This run uses the IHP SG13G2 PDK with a modified .lib file. The gates' delay, capacitance and power values were changed, so the results differ from those of the original IHP SG13G2. The other PDK files (.lef, .gds, wire RC) are unchanged.

**config.mk**
```make
export PLATFORM = ihp-sg13g2
export DESIGN_NAME = neuron_sweep_scheduler_flat
export DESIGN_NICKNAME = d
export VERILOG_FILES = /design/src/rtl/neuron_sweep_scheduler_if.sv /design/src/rtl/neuron_sweep_scheduler.sv /design/src/flat_wrapper.sv
export SDC_FILE = /design/constraint.sdc
export NUM_CORES = 1
export LEC_CHECK = 0
export ABC_AREA = 1
export BUFFER_PORTS_ARGS = -buffer_cell sg13g2_buf_2
export CORE_MARGIN = 22
export CORE_UTILIZATION = 52
export CTS_CLUSTER_DIAMETER = 150
export DETAILED_ROUTE_END_ITERATION = 12
export LIB_FILES = /design/modified/sg13g2_stdcell_typ_1p20V_25C.lib
export PLACE_DENSITY = 0.82
export SETUP_SLACK_MARGIN = 0.3
export SLEW_MARGIN = 0
export SYNTH_ARGS = -nofsm -noshare
export SYNTH_HDL_FRONTEND = slang
export SYNTH_SLANG_ARGS = --single-unit
export TNS_END_PERCENT = 5
```
**constraint.sdc**
```tcl
create_clock -name clk -period 2.79 [get_ports clk]
set_clock_uncertainty 0.15 [all_clocks]
set_input_delay 0 -clock clk [delete_from_list [all_inputs] [get_ports clk]]
set_output_delay 0 -clock clk [all_outputs]
set_load 0.1 [all_outputs]
```
**src/rtl/neuron_sweep_scheduler_if.sv**
```systemverilog
// Scheduler <-> layer datapath bundle: stimulus fetch, integrator strobe, spike event stream.
// Handshakes: stim_req is held until stim_valid answers; spk_valid/spk_addr are held until a cycle with spk_ready.
interface neuron_sweep_scheduler_if #(
  parameter int ADDR_W = 8,
  parameter int WIDTH  = 25
);
  logic              stim_req;
  logic [ADDR_W-1:0] stim_addr;
  logic              stim_valid;
  logic [WIDTH-1:0]  stim_data;
  logic              nrn_en;
  logic [WIDTH-1:0]  nrn_stim;
  logic              nrn_valid;
  logic              nrn_spike;
  logic              spk_valid;
  logic [ADDR_W-1:0] spk_addr;
  logic              spk_ready;

  modport master (
    output stim_req, stim_addr, nrn_en, nrn_stim, spk_valid, spk_addr,
    input  stim_valid, stim_data, nrn_valid, nrn_spike, spk_ready
  );

  modport slave (
    input  stim_req, stim_addr, nrn_en, nrn_stim, spk_valid, spk_addr,
    output stim_valid, stim_data, nrn_valid, nrn_spike, spk_ready
  );
endinterface

```
**src/rtl/neuron_sweep_scheduler.sv**
```systemverilog
// Per-timestep sweep of one integrate-and-fire layer: fetch, fire, wait, emit spike events.
// Optional SCHED_SPIKE_COUNT_EN adds a per-sweep spike_count output.
module neuron_sweep_scheduler #(
  parameter int N_NEURONS     = 256,
  parameter int WIDTH         = 25,
  parameter int ADDR_W        = $clog2(N_NEURONS),
  parameter int VALID_TIMEOUT = 15
) (
  input  logic                clk,
  input  logic                rst,
  input  logic                tick,
  input  logic [ADDR_W:0]     n_active,
  neuron_sweep_scheduler_if.master bus,
  output logic                busy,
  output logic                done,
  output logic                overrun,
  output logic                timeout_err,
  output logic [2:0]          state_dbg
`ifdef SCHED_SPIKE_COUNT_EN
  ,
  output logic [ADDR_W:0]     spike_count
`endif
);

  localparam int TO_W = $clog2(VALID_TIMEOUT + 1);
  localparam logic [ADDR_W:0] MAX_CNT  = (ADDR_W+1)'(N_NEURONS);
  localparam logic [TO_W-1:0] TO_LIMIT = TO_W'(VALID_TIMEOUT - 1);

  typedef enum logic [2:0] {
    S_IDLE   = 3'd0,
    S_FETCH  = 3'd1,
    S_FIRE   = 3'd2,
    S_WAIT   = 3'd3,
    S_EMIT   = 3'd4,
    S_FINISH = 3'd5
  } state_t;

  state_t            state, state_n;
  logic [ADDR_W-1:0] addr;
  logic [ADDR_W:0]   count;
  logic [ADDR_W:0]   clip;
  logic [TO_W-1:0]   wait_cnt;
  logic [WIDTH-1:0]  stim_q;
  logic              accept, capture, adv, to_hit, last;

  assign clip = (n_active > MAX_CNT) ? MAX_CNT : n_active;
  // Compare addr+1 against count so a count of 0 never needs a negative bound.
  assign last = (({1'b0, addr} + (ADDR_W+1)'(1)) == count);

  always_comb begin
    state_n = state;
    accept  = 1'b0;
    capture = 1'b0;
    adv     = 1'b0;
    to_hit  = 1'b0;
    case (state)
      S_IDLE: begin
        if (tick) begin
          accept  = 1'b1;
          state_n = (clip == '0) ? S_FINISH : S_FETCH;
        end
      end
      S_FETCH: begin
        if (bus.stim_valid) begin
          capture = 1'b1;
          state_n = S_FIRE;
        end
      end
      S_FIRE:  state_n = S_WAIT;
      S_WAIT: begin
        if (bus.nrn_valid) begin
          if (bus.nrn_spike) state_n = S_EMIT;
          else               adv     = 1'b1;
        end else if (wait_cnt == TO_LIMIT) begin
          to_hit = 1'b1;
          adv    = 1'b1;
        end
      end
      S_EMIT: begin
        if (bus.spk_ready) adv = 1'b1;
      end
      S_FINISH: state_n = S_IDLE;
      default:  state_n = S_IDLE;
    endcase
    if (adv) state_n = last ? S_FINISH : S_FETCH;
  end

  always_ff @(posedge clk) begin
    if (rst) begin
      state       <= S_IDLE;
      addr        <= '0;
      count       <= '0;
      wait_cnt    <= '0;
      stim_q      <= '0;
      overrun     <= 1'b0;
      timeout_err <= 1'b0;
    end else begin
      state <= state_n;
      if (accept) begin
        count <= clip;
        addr  <= '0;
      end
      if (capture) stim_q <= bus.stim_data;
      if (state == S_FIRE)      wait_cnt <= '0;
      else if (state == S_WAIT) wait_cnt <= wait_cnt + TO_W'(1);
      if (adv && !last) addr <= addr + ADDR_W'(1);
      if (to_hit) timeout_err <= 1'b1;
      if (tick && state != S_IDLE) overrun <= 1'b1;
    end
  end

`ifdef SCHED_SPIKE_COUNT_EN
  always_ff @(posedge clk) begin
    if (rst)                                spike_count <= '0;
    else if (accept)                        spike_count <= '0;
    else if (bus.spk_valid && bus.spk_ready) spike_count <= spike_count + (ADDR_W+1)'(1);
  end
`endif

  assign bus.stim_req  = (state == S_FETCH);
  assign bus.stim_addr = addr;
  assign bus.nrn_en    = (state == S_FIRE);
  assign bus.nrn_stim  = stim_q;
  assign bus.spk_valid = (state == S_EMIT);
  assign bus.spk_addr  = addr;
  assign busy          = (state != S_IDLE);
  assign done          = (state == S_FINISH);
  assign state_dbg     = state;

endmodule

```
**src/flat_wrapper.sv**
```systemverilog
// flat-port wrapper written by rule: the top's interface ports become plain ports
module neuron_sweep_scheduler_flat 
#(
  parameter int N_NEURONS     = 256,
  parameter int WIDTH         = 25,
  parameter int ADDR_W        = $clog2(N_NEURONS),
  parameter int VALID_TIMEOUT = 15
)
  (clk, rst, tick, n_active, busy, done, overrun, timeout_err, state_dbg, bus_stim_req, bus_stim_addr, bus_nrn_en, bus_nrn_stim, bus_spk_valid, bus_spk_addr, bus_stim_valid, bus_stim_data, bus_nrn_valid, bus_nrn_spike, bus_spk_ready);
  neuron_sweep_scheduler_if #(.ADDR_W(ADDR_W), .WIDTH(WIDTH)) bus_i ();
  input  logic clk;
  input  logic rst;
  input  logic tick;
  input  logic [ADDR_W:0] n_active;
  output logic busy;
  output logic done;
  output logic overrun;
  output logic timeout_err;
  output logic [2:0] state_dbg;
  output wire logic [$bits(bus_i.stim_req)-1:0] bus_stim_req;
  output wire logic [$bits(bus_i.stim_addr)-1:0] bus_stim_addr;
  output wire logic [$bits(bus_i.nrn_en)-1:0] bus_nrn_en;
  output wire logic [$bits(bus_i.nrn_stim)-1:0] bus_nrn_stim;
  output wire logic [$bits(bus_i.spk_valid)-1:0] bus_spk_valid;
  output wire logic [$bits(bus_i.spk_addr)-1:0] bus_spk_addr;
  input wire logic [$bits(bus_i.stim_valid)-1:0] bus_stim_valid;
  input wire logic [$bits(bus_i.stim_data)-1:0] bus_stim_data;
  input wire logic [$bits(bus_i.nrn_valid)-1:0] bus_nrn_valid;
  input wire logic [$bits(bus_i.nrn_spike)-1:0] bus_nrn_spike;
  input wire logic [$bits(bus_i.spk_ready)-1:0] bus_spk_ready;
  assign bus_stim_req = bus_i.stim_req;
  assign bus_stim_addr = bus_i.stim_addr;
  assign bus_nrn_en = bus_i.nrn_en;
  assign bus_nrn_stim = bus_i.nrn_stim;
  assign bus_spk_valid = bus_i.spk_valid;
  assign bus_spk_addr = bus_i.spk_addr;
  assign bus_i.stim_valid = bus_stim_valid;
  assign bus_i.stim_data = bus_stim_data;
  assign bus_i.nrn_valid = bus_nrn_valid;
  assign bus_i.nrn_spike = bus_nrn_spike;
  assign bus_i.spk_ready = bus_spk_ready;
  neuron_sweep_scheduler #(.N_NEURONS(N_NEURONS), .WIDTH(WIDTH), .ADDR_W(ADDR_W), .VALID_TIMEOUT(VALID_TIMEOUT)) u_core (.clk(clk), .rst(rst), .tick(tick), .n_active(n_active), .bus(bus_i), .busy(busy), .done(done), .overrun(overrun), .timeout_err(timeout_err), .state_dbg(state_dbg));
endmodule
```
**ihp-sg13g2_excerpts/config.mk**
```make
# Excerpt of ihp-sg13g2/config.mk
# The design's config.mk overrides what is set with ?=.
export DONT_USE_CELLS += \
sg13g2_lgcp_1 \
sg13g2_sighold \
sg13g2_slgcp_1 \
sg13g2_dfrbp_2
export MIN_ROUTING_LAYER    ?= Metal2
export MAX_ROUTING_LAYER    ?= Metal5
```
**ihp-sg13g2_excerpts/tech.lef**
```lef
# Excerpt of ihp-sg13g2/lef/sg13g2_tech.lef
LAYER Metal2
  TYPE ROUTING ;
  DIRECTION VERTICAL ;
  PITCH 0.48 ;
  WIDTH 0.20 ;
END Metal2
LAYER Metal3
  TYPE ROUTING ;
  DIRECTION HORIZONTAL ;
  PITCH 0.42 ;
  WIDTH 0.20 ;
END Metal3
LAYER Metal4
  TYPE ROUTING ;
  DIRECTION VERTICAL ;
  PITCH 0.48 ;
  WIDTH 0.20 ;
END Metal4
LAYER Metal5
  TYPE ROUTING ;
  DIRECTION HORIZONTAL ;
  PITCH 0.42 ;
  WIDTH 0.20 ;
END Metal5
# Excerpt of ihp-sg13g2/lef/sg13g2_stdcell.lef
SITE CoreSite
  CLASS CORE ;
  SIZE 0.48 BY 3.78 ;
END CoreSite
```
**ihp-sg13g2_excerpts/setRC.tcl**
```tcl
# Excerpt of ihp-sg13g2/setRC.tcl
# kohm/um and pF/um, for estimates until the routed wires are extracted.
set_layer_rc -layer Metal2 -resistance 2.53519E-03 -capacitance 1.69121E-04
set_layer_rc -layer Metal3 -resistance 1.54329E-03 -capacitance 1.82832E-04
set_layer_rc -layer Metal4 -resistance 6.31424E-04 -capacitance 1.66454E-04
set_layer_rc -layer Metal5 -resistance 6.84051E-04 -capacitance 8.57431E-05
set_wire_rc -signal -resistance 2.07259E-03 -capacitance 1.73072E-04
set_wire_rc -clock -resistance 2.48603E-03 -capacitance 1.44812E-04
```
**ihp-sg13g2_excerpts/modified/cells.lib**
```liberty
/* modified .lib: these are not the original PDK's values */
/* An excerpt, not the whole library; the values are the modified ones that the flow read. It holds,
   for a selection of cell families, the type with the most total area after synthesis of the first
   run. Some cells of the worst setup path after synthesis of the first run are included. Delay
   tables are given for some arcs of that path, cut to the rows and columns near its slews and
   loads. The other tables are samples, cut to their first index points. Everything else is left
   out. */
/* /design/modified/sg13g2_stdcell_typ_1p20V_25C.lib (modified) */
library (sg13g2_stdcell_typ_1p20V_25C) {
  delay_model : table_lookup;
  capacitive_load_unit (1,pf);
  leakage_power_unit : "1pW";
  time_unit : "1ns";
  voltage_unit : "1V";
  input_threshold_pct_fall : 50;
  input_threshold_pct_rise : 50;
  nom_voltage : 1.2;
  output_threshold_pct_fall : 50;
  output_threshold_pct_rise : 50;
  slew_lower_threshold_pct_fall : 20;
  slew_lower_threshold_pct_rise : 20;
  slew_upper_threshold_pct_fall : 80;
  slew_upper_threshold_pct_rise : 80;
  power_lut_template (POWER_7x7ds1) {
    variable_1 : input_transition_time;
    variable_2 : total_output_net_capacitance;
  }
  lu_table_template (TIMING_DELAY_7x7ds1) {
    variable_1 : input_net_transition;
    variable_2 : total_output_net_capacitance;
  }
  power_lut_template (passive_POWER_7x1ds1) {
    variable_1 : input_transition_time;
  }
  cell (sg13g2_a21oi_1) {
    area : 9.072;
    cell_leakage_power : 154.544;
    pin (Y) {
      direction : "output";
      function : "!((A1*A2)+B1)";
      max_capacitance : 0.3;
      timing () {
        related_pin : "A1";
        timing_sense : negative_unate;
        timing_type : combinational;
        cell_fall (TIMING_DELAY_7x7ds1) {
          index_1 ("0.0966, 0.174");
          index_2 ("0.001, 0.0234");
          values ( \
            "0.0809865, 0.208019", \
            "0.102502, 0.251618" \
          );
        }
      }
      internal_power () {
        related_pin : "B1";
        rise_power (POWER_7x7ds1) {
          index_1 ("0.0186, 0.0966, 0.174");
          index_2 ("0.001, 0.0234, 0.039");
          values ( \
            "0.0039686, 0.00476042, 0.00468738", \
            "0.00386341, 0.00432002, 0.00440501", \
            "0.00413593, 0.00418455, 0.00428985" \
          );
        }
      }
    }
    pin (A1) {
      direction : "input";
      capacitance : 0.00298378;
    }
    pin (A2) {
      direction : "input";
      capacitance : 0.003019;
    }
    pin (B1) {
      direction : "input";
      capacitance : 0.00284951;
    }
  }
  cell (sg13g2_buf_1) {
    area : 7.2576;
    cell_leakage_power : 140.103;
    pin (X) {
      direction : "output";
      function : "A";
      max_capacitance : 0.3;
      timing () {
        related_pin : "A";
        timing_sense : positive_unate;
        timing_type : combinational;
        cell_fall (TIMING_DELAY_7x7ds1) {
          index_1 ("0.174, 0.3294");
          index_2 ("0.0234, 0.039");
          values ( \
            "0.335101, 0.40697", \
            "0.398907, 0.470582" \
          );
        }
      }
    }
    pin (A) {
      direction : "input";
      capacitance : 0.00224076;
    }
  }
  cell (sg13g2_dfrbpq_1) {
    area : 48.9888;
    cell_leakage_power : 765.774;
    pin (Q) {
      direction : "output";
      function : "IQ";
      max_capacitance : 0.3;
      timing () {
        related_pin : "CLK";
        timing_sense : non_unate;
        timing_type : rising_edge;
        cell_fall (TIMING_DELAY_7x7ds1) {
          index_1 ("0.0186, 0.0966, 0.174");
          index_2 ("0.108, 0.18, 0.3");
          values ( \
            "0.424205, 0.594335, 0.877697", \
            "0.464534, 0.635157, 0.918012", \
            "0.491493, 0.66158, 0.944982" \
          );
        }
      }
    }
    pin (CLK) {
      direction : "input";
      capacitance : 0.00382216;
      internal_power () {
        rise_power (passive_POWER_7x1ds1) {
          index_1 ("0.0186, 0.0966");
          values ( \
            "0.0131457, 0.012686" \
          );
        }
      }
    }
    pin (D) {
      direction : "input";
      capacitance : 0.00195908;
    }
    pin (RESET_B) {
      direction : "input";
      capacitance : 0.00701959;
    }
    ff (IQ,IQN) {
      clear : "RESET_B'";
      clocked_on : "CLK";
      next_state : "D";
    }
  }
  cell (sg13g2_inv_1) {
    area : 5.4432;
    cell_leakage_power : 146.797;
    pin (Y) {
      direction : "output";
      function : "!(A)";
      max_capacitance : 0.3;
      timing () {
        related_pin : "A";
        timing_sense : negative_unate;
        timing_type : combinational;
        cell_rise (TIMING_DELAY_7x7ds1) {
          index_1 ("0.3294, 0.6408, 1.263, 2.5074");
          index_2 ("0.001, 0.0234");
          values ( \
            "0.084801, 0.29406", \
            "0.104218, 0.398391", \
            "0.124885, 0.532941", \
            "0.142245, 0.700073" \
          );
        }
      }
    }
    pin (A) {
      direction : "input";
      capacitance : 0.00344094;
    }
  }
  cell (sg13g2_nand2_1) {
    area : 7.2576;
    cell_leakage_power : 173.053;
    pin (Y) {
      direction : "output";
      function : "!(A*B)";
      max_capacitance : 0.3;
      internal_power () {
        related_pin : "B";
        rise_power (POWER_7x7ds1) {
          index_1 ("0.0186, 0.0966, 0.174");
          index_2 ("0.001, 0.0234, 0.039");
          values ( \
            "0.00333758, 0.00359002, 0.00354779", \
            "0.00307656, 0.0033571, 0.003366", \
            "0.00327562, 0.00325159, 0.00331508" \
          );
        }
      }
    }
    pin (A) {
      direction : "input";
      capacitance : 0.00383829;
    }
    pin (B) {
      direction : "input";
      capacitance : 0.0039609;
    }
  }
  cell (sg13g2_nand2_2) {
    area : 10.8864;
    pin (Y) {
      direction : "output";
      function : "!(A*B)";
      max_capacitance : 0.6;
      timing () {
        related_pin : "A";
        timing_sense : negative_unate;
        timing_type : combinational;
        cell_fall (TIMING_DELAY_7x7ds1) {
          index_1 ("0.3294, 0.6408");
          index_2 ("0.001, 0.0468, 0.078");
          values ( \
            "0.0900759, 0.309652, 0.408191", \
            "0.117222, 0.409143, 0.53423" \
          );
        }
      }
    }
    pin (A) {
      direction : "input";
      capacitance : 0.00743685;
    }
    pin (B) {
      direction : "input";
      capacitance : 0.00759846;
    }
  }
  cell (sg13g2_nor2_1) {
    area : 7.2576;
    cell_leakage_power : 156.725;
    pin (Y) {
      direction : "output";
      function : "!(A+B)";
      max_capacitance : 0.3;
      timing () {
        related_pin : "A";
        timing_sense : negative_unate;
        timing_type : combinational;
        cell_rise (TIMING_DELAY_7x7ds1) {
          index_1 ("0.0186, 0.0966, 0.174");
          index_2 ("0.001, 0.0234");
          values ( \
            "0.0817984, 0.337188", \
            "0.127941, 0.397878", \
            "0.153013, 0.450832" \
          );
        }
      }
    }
    pin (A) {
      direction : "input";
      capacitance : 0.00316231;
    }
    pin (B) {
      direction : "input";
      capacitance : 0.00303582;
    }
  }
  cell (sg13g2_o21ai_1) {
    area : 9.072;
    cell_leakage_power : 189.96;
    pin (Y) {
      direction : "output";
      function : "!((A1+A2)*B1)";
      max_capacitance : 0.3;
      timing () {
        related_pin : "A1";
        timing_sense : negative_unate;
        timing_type : combinational;
        cell_rise (TIMING_DELAY_7x7ds1) {
          index_1 ("0.0186, 0.0966, 0.174");
          index_2 ("0.001, 0.0234, 0.039");
          values ( \
            "0.10962, 0.366748, 0.542814", \
            "0.156371, 0.419892, 0.596422", \
            "0.18677, 0.465375, 0.64255" \
          );
        }
      }
    }
    pin (A1) {
      direction : "input";
      capacitance : 0.00394471;
    }
    pin (A2) {
      direction : "input";
      capacitance : 0.0039085;
    }
    pin (B1) {
      direction : "input";
      capacitance : 0.00375527;
    }
  }
  cell (sg13g2_tiehi) {
    area : 7.2576;
    cell_leakage_power : 76.6473;
    pin (L_HI) {
      direction : "output";
      function : "1";
    }
  }
  cell (sg13g2_xnor2_1) {
    area : 14.5152;
    cell_leakage_power : 457.702;
    pin (Y) {
      direction : "output";
      function : "!(A^B)";
      max_capacitance : 0.3;
      timing () {
        related_pin : "A";
        timing_sense : non_unate;
        timing_type : combinational;
        cell_rise (TIMING_DELAY_7x7ds1) {
          index_1 ("0.0186, 0.0966, 0.174");
          index_2 ("0.001, 0.0234");
          values ( \
            "0.0734347, 0.25166", \
            "0.110616, 0.295087", \
            "0.133714, 0.332595" \
          );
        }
      }
    }
    pin (A) {
      direction : "input";
      capacitance : 0.00747698;
    }
    pin (B) {
      direction : "input";
      capacitance : 0.00676745;
    }
  }
}
```
Results with the modified .lib:
# Cells and area after synthesis of the first run, for the excerpt's cell types

Instances and area:

| cell type                     | number | area (um^2) |
|---|---|---|
| dfrbpq_1                      | 51     | 2,498.4 |
| a21oi_1                       | 49     | 444.5 |
| nand2_1                       | 48     | 348.4 |
| o21ai_1                       | 29     | 263.1 |
| inv_1                         | 47     | 255.8 |
| buf_1                         | 17     | 123.4 |
| xnor2_1                       | 4      | 58.1 |
| nand2_2                       | 5      | 54.4 |
| nor2_1                        | 7      | 50.8 |
| tiehi                         | 1      | 7.3 |
| types not in the excerpt (13) | 62     | 611.5 |
| all cells                     | 320    | 4,715.6 |

# Worst setup path after synthesis of the first run, arc by arc

Ideal clock, no wire load.

Path kind: register to register
Clock arrival at the launching flip-flop: 0.0000 ns

Arcs:

| cell type | timing arc | edge in and out | input slew (ns) | load (pF) | arc delay (ns) | arrival at the output (ns) |
|---|---|---|---|---|---|---|
| dfrbpq_1  | CLK to Q   | rise to fall    | 0.0000          | 0.1145    | 0.4298         | 0.4298 |
| inv_1     | A to Y     | fall to rise    | 0.3751          | 0.0192    | 0.2682         | 0.6980 |
| nand3_1   | B to Y     | rise to fall    | 0.2156          | 0.1064    | 0.9087         | 1.6068 |
| inv_1     | A to Y     | fall to rise    | 1.0241          | 0.0159    | 0.3592         | 1.9659 |
| nand2_2   | A to Y     | rise to fall    | 0.3320          | 0.0319    | 0.2388         | 2.2047 |
| buf_1     | A to X     | fall to fall    | 0.1862          | 0.0379    | 0.4067         | 2.6114 |
| nand3_1   | C to Y     | fall to rise    | 0.2548          | 0.0030    | 0.1196         | 2.7309 |
| a21oi_1   | A1 to Y    | rise to fall    | 0.1101          | 0.0020    | 0.0904         | 2.8214 |

Arrival time: 2.8214 ns
Required time: 2.4908 ns
Slack: -0.3305 ns

Results with the modified .lib:
==> out/results.txt, run 1 <==
Most frequent cells in the layout: 94 x buf_2, 51 x tiehi, 49 x a21oi_1
Antenna diodes: 0
Cells after Synth: 320
Die Wd: 139 um
Initial core utilization: 52.5%
Routed length per placed instance: 24.9 um
Util after Layout: 77.3%
Maximum VDD drop: 6880 uV
Endpoints failing setup: 0
Number of global-route vias before repair: 2825
Pwr per Cell Area: 436 nW/um^2
Fin crit period: 2.39 ns
Max-fanout violation count: 0
IO buf count: 91
Syn Area/Cell: 14.7 um^2
Initial antenna violation count: 0
Top FF cell, synth: dfrbpq_1
Largest net degree at the start of global routing: 9
Crit. Startpoint: u_core.bus.spk_addr[1]$_SDFFE_PP0P_
Worst path bufs/invs: 2
Clock-pin slew on the worst setup and hold paths: 0.12 ns
Via-per-instance ratio: 5.34
Metal3 Wirelength: 5360 um
Leakage: 256 nW
Slowest CP cell: nand4_1
Critical-path cell list: nand3_1 -> inv_2 -> nand4_1 -> xnor2_1 -> nand2b_1 -> a21oi_2 -> nand2_2 -> nand2_2 -> buf_1 -> nand3_1 -> a21oi_1
Dominant cell type by area after synthesis: dfrbpq_1
Seq cells post-synth: 51
Core area: 8980 um^2
Setup TNS: 0 ns
R2r setup slk: 0.40 ns
CP Capture Type: flip-flop
Status: finished clean
F_max: 418 MHz
DR WL Metal4: 705 um
Register area share after synthesis: 53.0%
Crit path kind: reg -> reg
Worst reg2reg path depth: 11
Max_slew headroom: 81.5%
Post-DRT Antenna Nets: 0
Synth warnings: 1
Routability cong.: 0.562
Insertion delay to the later sink of the worst-skew pair: 0.55 ns
Beginning of the worst hold path: bus_nrn_spike
TritonCTS Buffers: 9
Commonest non-fill, non-tap cell in the layout: buf_2
CTS root buf: buf_4
Final hold viol count: 0
Startpoint types: flip-flop
Top-area cell type share of the netlist area: 53.0%
WL Metal2: 7190 um
Distinct cells, synth: 23
Synth Cell Area: 4720 um^2
Hpwl dp: 8370 um
Synth area leaders: dfrbpq_1 53%, a21oi_1 9.4%, nand2_1 7.4%
Crit-path max cell delay: 0.34 ns
Clk sinks: 51
Top-level port count: 92
Slew Viols, Final: 0
Max-cap check violation count: 0
Via Count: 2833
Overflow after GRT: 0
RSZ-0062 raised after global routing: yes
Synth-to-layout area growth: 47.2%
Worst EP required: 3.06 ns
FP Rows: 25
R2r endpoint: u_core.bus.spk_addr[5]$_SDFFE_PP0P_
Final Net Count: 567
All-Layer GR Usage: 9.33%
R2R Path Start: u_core.bus.spk_addr[1]$_SDFFE_PP0P_
Fraction of layout cells with a size suffix above 1: 25.4%
Placed instance count: 464
H-tree levels: 3
HP Class: in -> reg
Remaining DRCs: 0
Final Non-Filler Cells: 531
DRT Pass-1 Iters: 4
First-pass GRT wire length: 19600 um
Tcrit/Tclk final: 85.7%
Initial DRC Count: 163
Worst slew pin tran: 0.465 ns
Delay-heaviest family, CP: simple AND/OR/NAND/NOR gates
Die Y: 139 um
Crit path DAT: 2.66 ns
Crit path depth: 11
Die area: 19400 um^2
Max FO, Critical Path: 5
Setup crit end: u_core.bus.spk_addr[5]$_SDFFE_PP0P_
Clock buffer depth: 2
CTS tree: built
DRT Wirelength: 13200 um
Tap Count: 0
-- metal layers --
layer / vias to the layer above / part of all wire [%] / track usage (%)
Metal3: 99 / 40 / 13.2
Metal2: 1298 / 54 / 24.7
Metal5: - / 0 / 0
Metal4: 0 / 5.3 / 1.02
Metal1: 1436 / - / -
-- registers in the layout, summed over array words and instances (netlist names) --
register and flops:
u_core.bus.spk_addr 8, u_core.overrun 1, u_core.bus.nrn_stim 25, u_core.timeout_err 1, u_core.count 9, u_core.state_dbg 3, u_core.wait_cnt 4
-- per-stage QoR --
step	setup WS (ns)	power [W]	area (um^2)	hold slack, ns
3_3_place_gp	0.323	0.00245	5950	0.145
5_1_grt	0.247	0.00312	6940	0.173
2_1_floorplan	0.210	0.00223	5120	-0.0173
4_1_cts	0.304	0.00299	6830	0.128
6_report	0.400	0.00303	6940	0.138
3_5_place_dp	0.222	0.00246	5950	0.147
-- layout make-up --
type | instances | area, um^2
fill | 361 | 2040
tie | 51 | 370
clock buffer | 16 | 218
sequential | 51 | 2510
inverter | 51 | 299
multi-input combinational | 199 | 1800
timing repair buffer | 163 | 1750
-- report_power, final --
group	switching (W)	internal, W	total [W]
combinational	0.000747	0.000382	0.00113
sequential	0.0000632	0.00134	0.00141
clock	0.000201	0.000293	0.000494
-- synthesized netlist by cell type, types with 5 or more instances --
| library cell | number |
|---|---|
| a21oi_1 | 49 |
| buf_1 | 17 |
| dfrbpq_1 | 51 |
| inv_1 | 47 |
| nand2_1 | 48 |
| nand2_2 | 5 |
| nand2b_1 | 13 |
| nand3_1 | 22 |
| nand3b_1 | 6 |
| nor2_1 | 7 |
| o21ai_1 | 29 |
-- tightest hold or removal path: stages --
cell	delay (ns)
buf_2	0.11
nand2b_1	0.09
o21ai_1	0.13
nor2_2	0.19
inv_2	0.14
nand3b_1	0.09
a21oi_1	0.07
-- logic make-up (layout without fill, tap and decap cells) --
logic type	Yosys count	count (layout)	synth area share, %
flops	51	51	53.0
compound gates	82	82	16.2
buf+inv	69	230	8.85
other cells	1	51	0.154
xor+xnor	4	4	1.23
simple gates	113	113	20.6
-- worst min path at each step --
stage | end | cells after the start
final | u_core.bus.spk_addr[7]$_SDFFE_PP0P_ | 7
after global routing | u_core.state_dbg[0]$_SDFFE_PP0P_ | 7
after CTS | u_core.bus.spk_addr[7]$_SDFFE_PP0P_ | 7
after detailed placement | u_core.count[2]$_SDFFE_PP0P_ | 3
after global placement | u_core.count[2]$_SDFFE_PP0P_ | 3
after floorplan | u_core.count[0]$_SDFFE_PP0P_ | 2
-- timing repair --
| item | 4_1_cts | 5_1_grt |
|---|---|---|
| setup endpoints to repair | 8 | 9 |
| resized for setup | 1 | 2 |
| hold buffers | 40 | 0 |
| setup buffers | 1 | 10 |
| hold endpoints to repair | 43 | 0 |
| pin swaps | 1 | 3 |
(Power assumes the default switching activity.)
==> inputs of run 2 (changes only) <==
--- a/config.mk
+++ b/config.mk
@@ -5,14 +5,14 @@
 export SDC_FILE = /design/constraint.sdc
 export NUM_CORES = 1
 export LEC_CHECK = 0
-export ABC_AREA = 1
+export ABC_AREA = 0
 export BUFFER_PORTS_ARGS = -buffer_cell sg13g2_buf_2
 export CORE_MARGIN = 22
-export CORE_UTILIZATION = 52
+export CORE_UTILIZATION = 53
 export CTS_CLUSTER_DIAMETER = 150
 export DETAILED_ROUTE_END_ITERATION = 12
 export LIB_FILES = /design/modified/sg13g2_stdcell_typ_1p20V_25C.lib
-export PLACE_DENSITY = 0.82
+export PLACE_DENSITY = 0.81
 export SETUP_SLACK_MARGIN = 0.3
 export SLEW_MARGIN = 0
 export SYNTH_ARGS = -nofsm -noshare
Results with the modified .lib:
==> run 2 against run 1 <==
Clock power fell by 2%. Power shrank 9.1%. First-iteration DRC count up 21%. Setup slack lost 0.0039 ns. Register-to-register slack hardly changed. Core utilization shrank 1.6 points. Sequential cell count unchanged. Wire length shrank 1.2%.
==> out/results.txt, run 2 <==
Initial core utilization: 54.4% (was 52.5%)
Pwr per Cell Area: 369 nW/um^2 (was 436 nW/um^2)
Distinct cells, synth: 37 (was 23)
Synth area leaders: dfrbpq_1 47%, nand2_1 10%, a21oi_1 7.3% (was dfrbpq_1 53%, a21oi_1 9.4%, nand2_1 7.4%)
Dominant cell type by area after synthesis: dfrbpq_1 (unchanged)
Synth warnings: 1 (unchanged)
Routability cong.: 0.563 (was 0.562)
Power Total: 0.00275 W (was 0.00303 W)
R2r setup slk: 0.40 ns (about the same)
Fin crit period: 2.39 ns (about the same)
Commonest non-fill, non-tap cell in the layout: buf_2 (unchanged)
Flop pwr share: 49.2% (was 46.4%)
Startpoint types: flip-flop (unchanged)
Tap Count: 0 (unchanged)
Crit path DAT: 2.69 ns (was 2.66 ns)
DRT Wirelength: 13100 um (was 13200 um)
Insertion delay to the later sink of the worst-skew pair: 0.57 ns (was 0.55 ns)
Seq cells post-synth: 51 (unchanged)
Setup crit end: u_core.bus.spk_addr[4]$_SDFFE_PP0P_ (was u_core.bus.spk_addr[5]$_SDFFE_PP0P_)
Largest net degree at the start of global routing: 9 (unchanged)
HP Class: reg -> reg (was in -> reg)
Final Non-Filler Cells: 557 (was 531)
Synth cell count leaders: 77 x nand2_1, 51 x dfrbpq_1, 43 x a21oi_1 (was 51 x dfrbpq_1, 49 x a21oi_1, 48 x nand2_1)
Tcrit/Tclk final: 85.8% (was 85.7%)
Remaining DRCs: 0 (unchanged)
DRT Pass-1 Iters: 4 (unchanged)
Max reg flops: 25 (unchanged)
Antenna diodes: 0 (unchanged)
Crit. Startpoint: u_core.bus.spk_addr[0]$_SDFFE_PP0P_ (was u_core.bus.spk_addr[1]$_SDFFE_PP0P_)
Placed instance count: 500 (was 464)
Die area: 20900 um^2 (was 19400 um^2)
Max-fanout violation count: 0 (unchanged)
First-pass GRT wire length: 20400 um (was 19600 um)
Cells after Synth: 352 (was 320)
Top-area cell type share of the netlist area: 46.6% (was 53.0%)
Syn Area/Cell: 15.2 um^2 (was 14.7 um^2)
Max FO, Critical Path: 8 (was 5)
Hpwl dp: 9700 um (was 8370 um)
All-Layer GR Usage: 8.59% (was 9.33%)
Routed length per placed instance: 23.5 um (was 24.9 um)
Register area share after synthesis: 46.6% (was 53.0%)
F_max: 418 MHz (about the same)
Number of global-route vias before repair: 3090 (was 2825)
CTS tree: built (unchanged)
Via-per-instance ratio: 5.46 (was 5.34)
CP Capture Type: flip-flop (unchanged)
Clock Power Share: 17.5% (was 16.3%)
Initial antenna violation count: 0 (unchanged)
Clock-pin slew on the worst setup and hold paths: 0.12 ns (about the same)
Die Wd: 145 um (was 139 um)
Fraction of layout cells with a size suffix above 1: 23.7% (was 25.4%)
FP Rows: 26 (was 25)
Top FF cell, synth: dfrbpq_1 (unchanged)
Worst EP required: 3.08 ns (was 3.06 ns)
Max_slew headroom: 81.4% (was 81.5%)
Synth-to-layout area growth: 39.2% (was 47.2%)
Maximum VDD drop: 5140 uV (was 6880 uV)
Post-DRT Antenna Nets: 0 (unchanged)
Clk sinks: 51 (unchanged)
CTS root buf: buf_4 (unchanged)
Via Count: 3042 (was 2833)
Overflow after GRT: 0 (unchanged)
Slew Viols, Final: 0 (unchanged)
Sw Share: 30.8% (was 33.4%)
Final hold viol count: 0 (unchanged)
Critical-path cell list: buf_2 -> nand2b_1 -> nor4_1 -> a221oi_1 -> or4_1 -> o21ai_1 -> a21o_1 (was nand3_1 -> inv_2 -> nand4_1 -> xnor2_1 -> nand2b_1 -> a21oi_2 -> nand2_2 -> nand2_2 -> buf_1 -> nand3_1 -> a21oi_1)
Gate power share: 33.2% (was 37.2%)
Worst reg2reg path depth: 7 (was 11)
IO buf count: 91 (unchanged)
Initial DRC Count: 198 (was 163)
R2R Path Start: u_core.bus.spk_addr[0]$_SDFFE_PP0P_ (was u_core.bus.spk_addr[1]$_SDFFE_PP0P_)
Slowest CP cell: or4_1 (was nand4_1)
Synth Cell Area: 5360 um^2 (was 4720 um^2)
RSZ-0062 raised after global routing: yes (unchanged)
Most frequent cells in the layout: 94 x buf_2, 76 x nand2_1, 51 x tiehi (was 94 x buf_2, 51 x tiehi, 49 x a21oi_1)
Beginning of the worst hold path: u_core.bus.nrn_stim[0]$_SDFFE_PP0P_ (was bus_nrn_spike)
R2r endpoint: u_core.bus.spk_addr[4]$_SDFFE_PP0P_ (was u_core.bus.spk_addr[5]$_SDFFE_PP0P_)
Clock buffer depth: 2 (unchanged)
Final Net Count: 595 (was 567)
Top-level port count: 92 (unchanged)
Leakage: 277 nW (was 256 nW)
Worst slew pin tran: 0.468 ns (was 0.465 ns)
Worst Hold Path Cells: 2 (was 7)
Crit-path max cell delay: 0.44 ns (was 0.34 ns)
P_int: 0.00191 W (was 0.00202 W)
Crit path kind: reg -> reg (unchanged)
Endpoints failing setup: 0 (unchanged)
Status: finished clean (unchanged)
TritonCTS Buffers: 9 (unchanged)
Max-cap check violation count: 0 (unchanged)
Die Y: 145 um (was 139 um)
H-tree levels: 3 (unchanged)
Top-count cell post-synth: nand2_1 (was dfrbpq_1)
Total net switching power: 0.000847 W (was 0.00101 W)
Core area: 9860 um^2 (was 8980 um^2)
## run 2: cell types whose count changed after synthesis, sizes merged, moves of 9 or more
cell / before / now
a221oi: 0 / 9
buf: 18 / 27
o21ai: 29 / 9
and2: 0 / 11
nand2: 53 / 78
inv: 51 / 10
## run 2: repair_timing
| item | in CTS | in global routing |
|---|---|---|
| setup endpoints to repair | 6 | 11 |
| pin swaps | 1 | 7 |
| gates resized for setup | 0 | 12 |
| hold buffers | 40 | 0 |
| setup buffers | 3 | 0 |
| endpoints found under the hold margin | 41 | 0 |
## run 2: worst max-delay path: cells and delay by family, from the launching register on
family,cells,cell delay (ns)
compound gates,3,0.79
buf+inv,1,0.24
flops,1,0.29
simple gates,3,0.80
## run 2: kinds of logic (layout without fill, tap and decap cells)
logic type	after synthesis	count (layout)	synth area share, %
XOR/XNOR	10	10	2.71
AO/OA/AOI/OAI	70	70	13.3
other	1	51	0.135
flip-flops	51	51	46.6
AND/OR/NAND/NOR	180	180	29.9
buffers and inverters	37	192	6.33
multiplexers	3	3	1.02
## run 2: power groups by stage
stage / clock, W / combinational (W) / sequential [W]
6_report: 0.000482 / 0.000915 / 0.00136
2_1_floorplan: 0 / 0.000456 / 0.00162
3_3_place_gp: 0 / 0.000829 / 0.00139
4_1_cts: 0.000488 / 0.000901 / 0.00135
5_1_grt: 0.000518 / 0.000963 / 0.00136
3_5_place_dp: 0 / 0.000841 / 0.00139
## run 2: routing by layer
| layer | track usage, % | wire [um] | vias up |
|---|---|---|---|
| Metal5 | 0 | 0 | - |
| Metal4 | 0 | 287 | 0 |
| Metal3 | 13.0 | 5580 | 69 |
| Metal2 | 22.6 | 7230 | 1377 |
| Metal1 | - | - | 1596 |
## run 2: per-stage QoR
| step | setup WS [ns] | util, % | TNS (ns) | hold WS [ns] | cell area [um^2] |
|---|---|---|---|---|---|
| floorplan | -0.283 | - | -6.18 | -0.0225 | 5830 |
| global placement | 0.408 | 66.3 | 0 | 0.113 | 6530 |
| detailed placement | 0.240 | 66.3 | 0 | 0.122 | 6530 |
| CTS | 0.286 | 75.2 | 0 | 0.216 | 7410 |
| global route | 0.273 | 75.7 | 0 | 0.231 | 7460 |
| finish | 0.396 | 75.7 | 0 | 0.211 | 7460 |
## run 2: worst min path at each step
stage                                                 to
floorplan            u_core.bus.nrn_stim[0]$_SDFFE_PP0P_
global placement    u_core.bus.nrn_stim[12]$_SDFFE_PP0P_
detailed placement  u_core.bus.nrn_stim[14]$_SDFFE_PP0P_
CTS                 u_core.bus.nrn_stim[20]$_SDFFE_PP0P_
global route         u_core.bus.nrn_stim[0]$_SDFFE_PP0P_
finish               u_core.bus.nrn_stim[0]$_SDFFE_PP0P_
## run 2: cell type report
| type | count | area (um^2) |
|---|---|---|
| clock buffer | 14 | 203 |
| timing repair buffer | 168 | 1750 |
| fill | 461 | 2400 |
| tie | 51 | 370 |
| multi-input combinational | 263 | 2570 |
| inverter | 10 | 59.9 |
| sequential | 51 | 2510 |
==> inputs of run 3 (changes only) <==
--- a/config.mk
+++ b/config.mk
@@ -7,8 +7,10 @@
 export LEC_CHECK = 0
 export ABC_AREA = 0
 export BUFFER_PORTS_ARGS = -buffer_cell sg13g2_buf_2
+export CAP_MARGIN = 15
 export CORE_MARGIN = 22
 export CORE_UTILIZATION = 53
+export CTS_BUF_LIST = sg13g2_buf_16
 export CTS_CLUSTER_DIAMETER = 150
 export DETAILED_ROUTE_END_ITERATION = 12
 export LIB_FILES = /design/modified/sg13g2_stdcell_typ_1p20V_25C.lib
Results with the modified .lib:
==> run 3 against run 2 <==
Via count grew 1.3%. Maximum frequency is 0.11% higher. Final area up 3.1%. Sequential share of layout area is 1.0 points lower. Combinational power about the same. Highest routed layer unchanged. Largest cell class unchanged. Wire length barely moved. Non-clock buffer count unchanged.
==> out/results.txt, run 3 (synthesized netlist as in run 2, its figures left out) <==
Slowest CP cell: or4_1 (unchanged)
Fin crit period: 2.39 ns (about the same)
Pwr per Cell Area: 424 nW/um^2 (was 369 nW/um^2)
Die area: 20900 um^2 (unchanged)
IO buf count: 91 (unchanged)
RSZ-0062 raised after global routing: yes (unchanged)
All-Layer GR Usage: 8.47% (was 8.59%)
Register Area: 2510 um^2 (unchanged)
Crit path kind: reg -> reg (unchanged)
Core area: 9860 um^2 (unchanged)
FILL cells: 422 (was 461)
Tap Count: 0 (unchanged)
Die Wd: 145 um (unchanged)
Max-cap check violation count: 0 (unchanged)
Startpoint types: flip-flop (unchanged)
Initial antenna violation count: 0 (unchanged)
Clk sinks: 51 (unchanged)
Most frequent cells in the layout: 95 x buf_2, 76 x nand2_1, 51 x tiehi (was 94 x buf_2, 76 x nand2_1, 51 x tiehi)
R2r endpoint: u_core.bus.spk_addr[4]$_SDFFE_PP0P_ (unchanged)
Worst Hold Path Cells: 3 (was 2)
Synth-to-layout area growth: 43.6% (was 39.2%)
Worst Hold End: u_core.bus.spk_addr[2]$_SDFFE_PP0P_ (was u_core.bus.nrn_stim[0]$_SDFFE_PP0P_)
Initial DRC Count: 179 (was 198)
Crit-path max cell delay: 0.46 ns (was 0.44 ns)
FP Rows: 26 (unchanged)
Slew Viols, Final: 0 (unchanged)
Overflow after GRT: 0 (unchanged)
Clock buffer depth: 2 (unchanged)
Endpoints failing setup: 0 (unchanged)
Leakage: 275 nW (was 277 nW)
Clock-pin slew on the worst setup and hold paths: 0.06 ns (was 0.12 ns)
Max FO, Critical Path: 8 (unchanged)
DRT Pass-1 Iters: 4 (unchanged)
Final Net Count: 595 (unchanged)
Crit path DAT: 2.49 ns (was 2.69 ns)
Worst EP required: 2.89 ns (was 3.08 ns)
First-pass GRT wire length: 20300 um (was 20400 um)
R2r setup slk: 0.40 ns (about the same)
Largest net degree at the start of global routing: 9 (unchanged)
Routability cong.: 0.563 (unchanged)
Status: finished clean (unchanged)
Critical-path cell list: buf_8 -> nand2b_1 -> nor4_1 -> a221oi_1 -> or4_1 -> o21ai_1 -> a21o_1 (was buf_2 -> nand2b_1 -> nor4_1 -> a221oi_1 -> or4_1 -> o21ai_1 -> a21o_1)
Remaining DRCs: 0 (unchanged)
CTS tree: built (unchanged)
Post-DRT Antenna Nets: 0 (unchanged)
Worst reg2reg path depth: 7 (unchanged)
Via-per-instance ratio: 5.53 (was 5.46)
HP Class: in -> reg (was reg -> reg)
Beginning of the worst hold path: rst (was u_core.bus.nrn_stim[0]$_SDFFE_PP0P_)
Via Count: 3081 (was 3042)
F_max: 418 MHz (about the same)
CP Capture Type: flip-flop (unchanged)
Hold WS: 0.0773 ns (was 0.211 ns)
CTS root buf: buf_16 (was buf_4)
Final Non-Filler Cells: 557 (unchanged)
Final hold viol count: 0 (unchanged)
DRT Wirelength: 13100 um (about the same)
Fraction of layout cells with a size suffix above 1: 23.5% (was 23.7%)
Top-level port count: 92 (unchanged)
H-tree levels: 3 (unchanged)
Die Y: 145 um (unchanged)
Multi-input gate area: 2570 um^2 (about the same)
Insertion delay to the later sink of the worst-skew pair: 0.38 ns (was 0.57 ns)
Commonest non-fill, non-tap cell in the layout: buf_2 (unchanged)
Antenna diodes: 0 (unchanged)
Crit. Startpoint: u_core.bus.spk_addr[0]$_SDFFE_PP0P_ (unchanged)
Max-fanout violation count: 0 (unchanged)
Routed length per placed instance: 23.5 um (about the same)
Placed instance count: 500 (unchanged)
Worst slew pin tran: 0.467 ns (was 0.468 ns)
Number of global-route vias before repair: 3118 (was 3090)
Max reg flops: 25 (unchanged)
Tcrit/Tclk final: 85.7% (was 85.8%)
Hpwl dp: 9700 um (unchanged)
R2R Path Start: u_core.bus.spk_addr[0]$_SDFFE_PP0P_ (unchanged)
Maximum VDD drop: 3960 uV (was 5140 uV)
Max_slew headroom: 81.4% (about the same)
TritonCTS Buffers: 9 (unchanged)
Initial core utilization: 54.4% (unchanged)
## run 3: cell types whose count changed in the layout (fill, tap and decap cells not counted)
cell           change
buf_16             +9
inv_1              +5
dlygate4sd3_1      -2
and3_2             +1
and2_2             +1
buf_8              +1
buf_2              +1
and3_1             -1
buf_4             -14
and2_1             -1
## run 3: worst max-delay path by stage
stage / slack (ns) / end
final: 0.40 / u_core.bus.spk_addr[4]$_SDFFE_PP0P_
after global routing: 0.28 / u_core.bus.spk_addr[3]$_SDFFE_PP0P_
after CTS: 0.28 / u_core.bus.spk_addr[7]$_SDFFE_PP0P_
after detailed placement: 0.24 / u_core.bus.spk_addr[5]$_SDFFE_PP0P_
after global placement: 0.41 / u_core.bus.spk_addr[5]$_SDFFE_PP0P_
after floorplan: -0.28 / u_core.bus.nrn_stim[10]$_SDFFE_PP0P_
## run 3: report_power, final
part           switching [W]  total, W  internal, W
clock network       0.000252  0.000979     0.000726
registers          0.0000552   0.00137      0.00132
logic               0.000594  0.000916     0.000322
## run 3: timing repair
| item | CTS | global route |
|---|---|---|
| setup buffers | 3 | 2 |
| pin swaps | 1 | 8 |
| endpoints found under the setup margin | 3 | 10 |
| hold buffers | 38 | 0 |
| hold endpoints to repair | 37 | 0 |
| resized for setup | 0 | 17 |
## run 3: final cells by class
type	count	area share, %
tie	51	4.81
sequential	51	32.6
clock inverter	5	0.354
clock buffer	9	5.30
multi-input combinational	263	33.4
inverter	10	0.778
timing repair buffer	168	22.8
## run 3: per-stage QoR
| stage | util, % | TNS (ns) | cell area (um^2) | setup slack, ns | total power, W |
|---|---|---|---|---|---|
| floorplan | - | -6.18 | 5830 | -0.283 | 0.00207 |
| global placement | 66.3 | 0 | 6530 | 0.408 | 0.00222 |
| detailed placement | 66.3 | 0 | 6530 | 0.240 | 0.00223 |
| CTS | 77.2 | 0 | 7610 | 0.284 | 0.00325 |
| global route | 78.1 | 0 | 7700 | 0.282 | 0.00335 |
| finish | 78.1 | 0 | 7700 | 0.398 | 0.00327 |
## run 3: critical path: cells and delay by family, from the launching register on
kind | cells | cell delay, ns
AO/OA/AOI/OAI | 3 | 0.81
buffers and inverters | 1 | 0.21
flip-flops | 1 | 0.27
AND/OR/NAND/NOR | 3 | 0.81
## run 3: per-layer routing
metal	up-vias	track usage [%]	part of all wire [%]	wire, um
Metal4	0	0	2.8	370
Metal3	70	12.9	43	5590
Metal5	-	0	0	0
Metal1	1601	-	-	-
Metal2	1410	22.1	54	7130
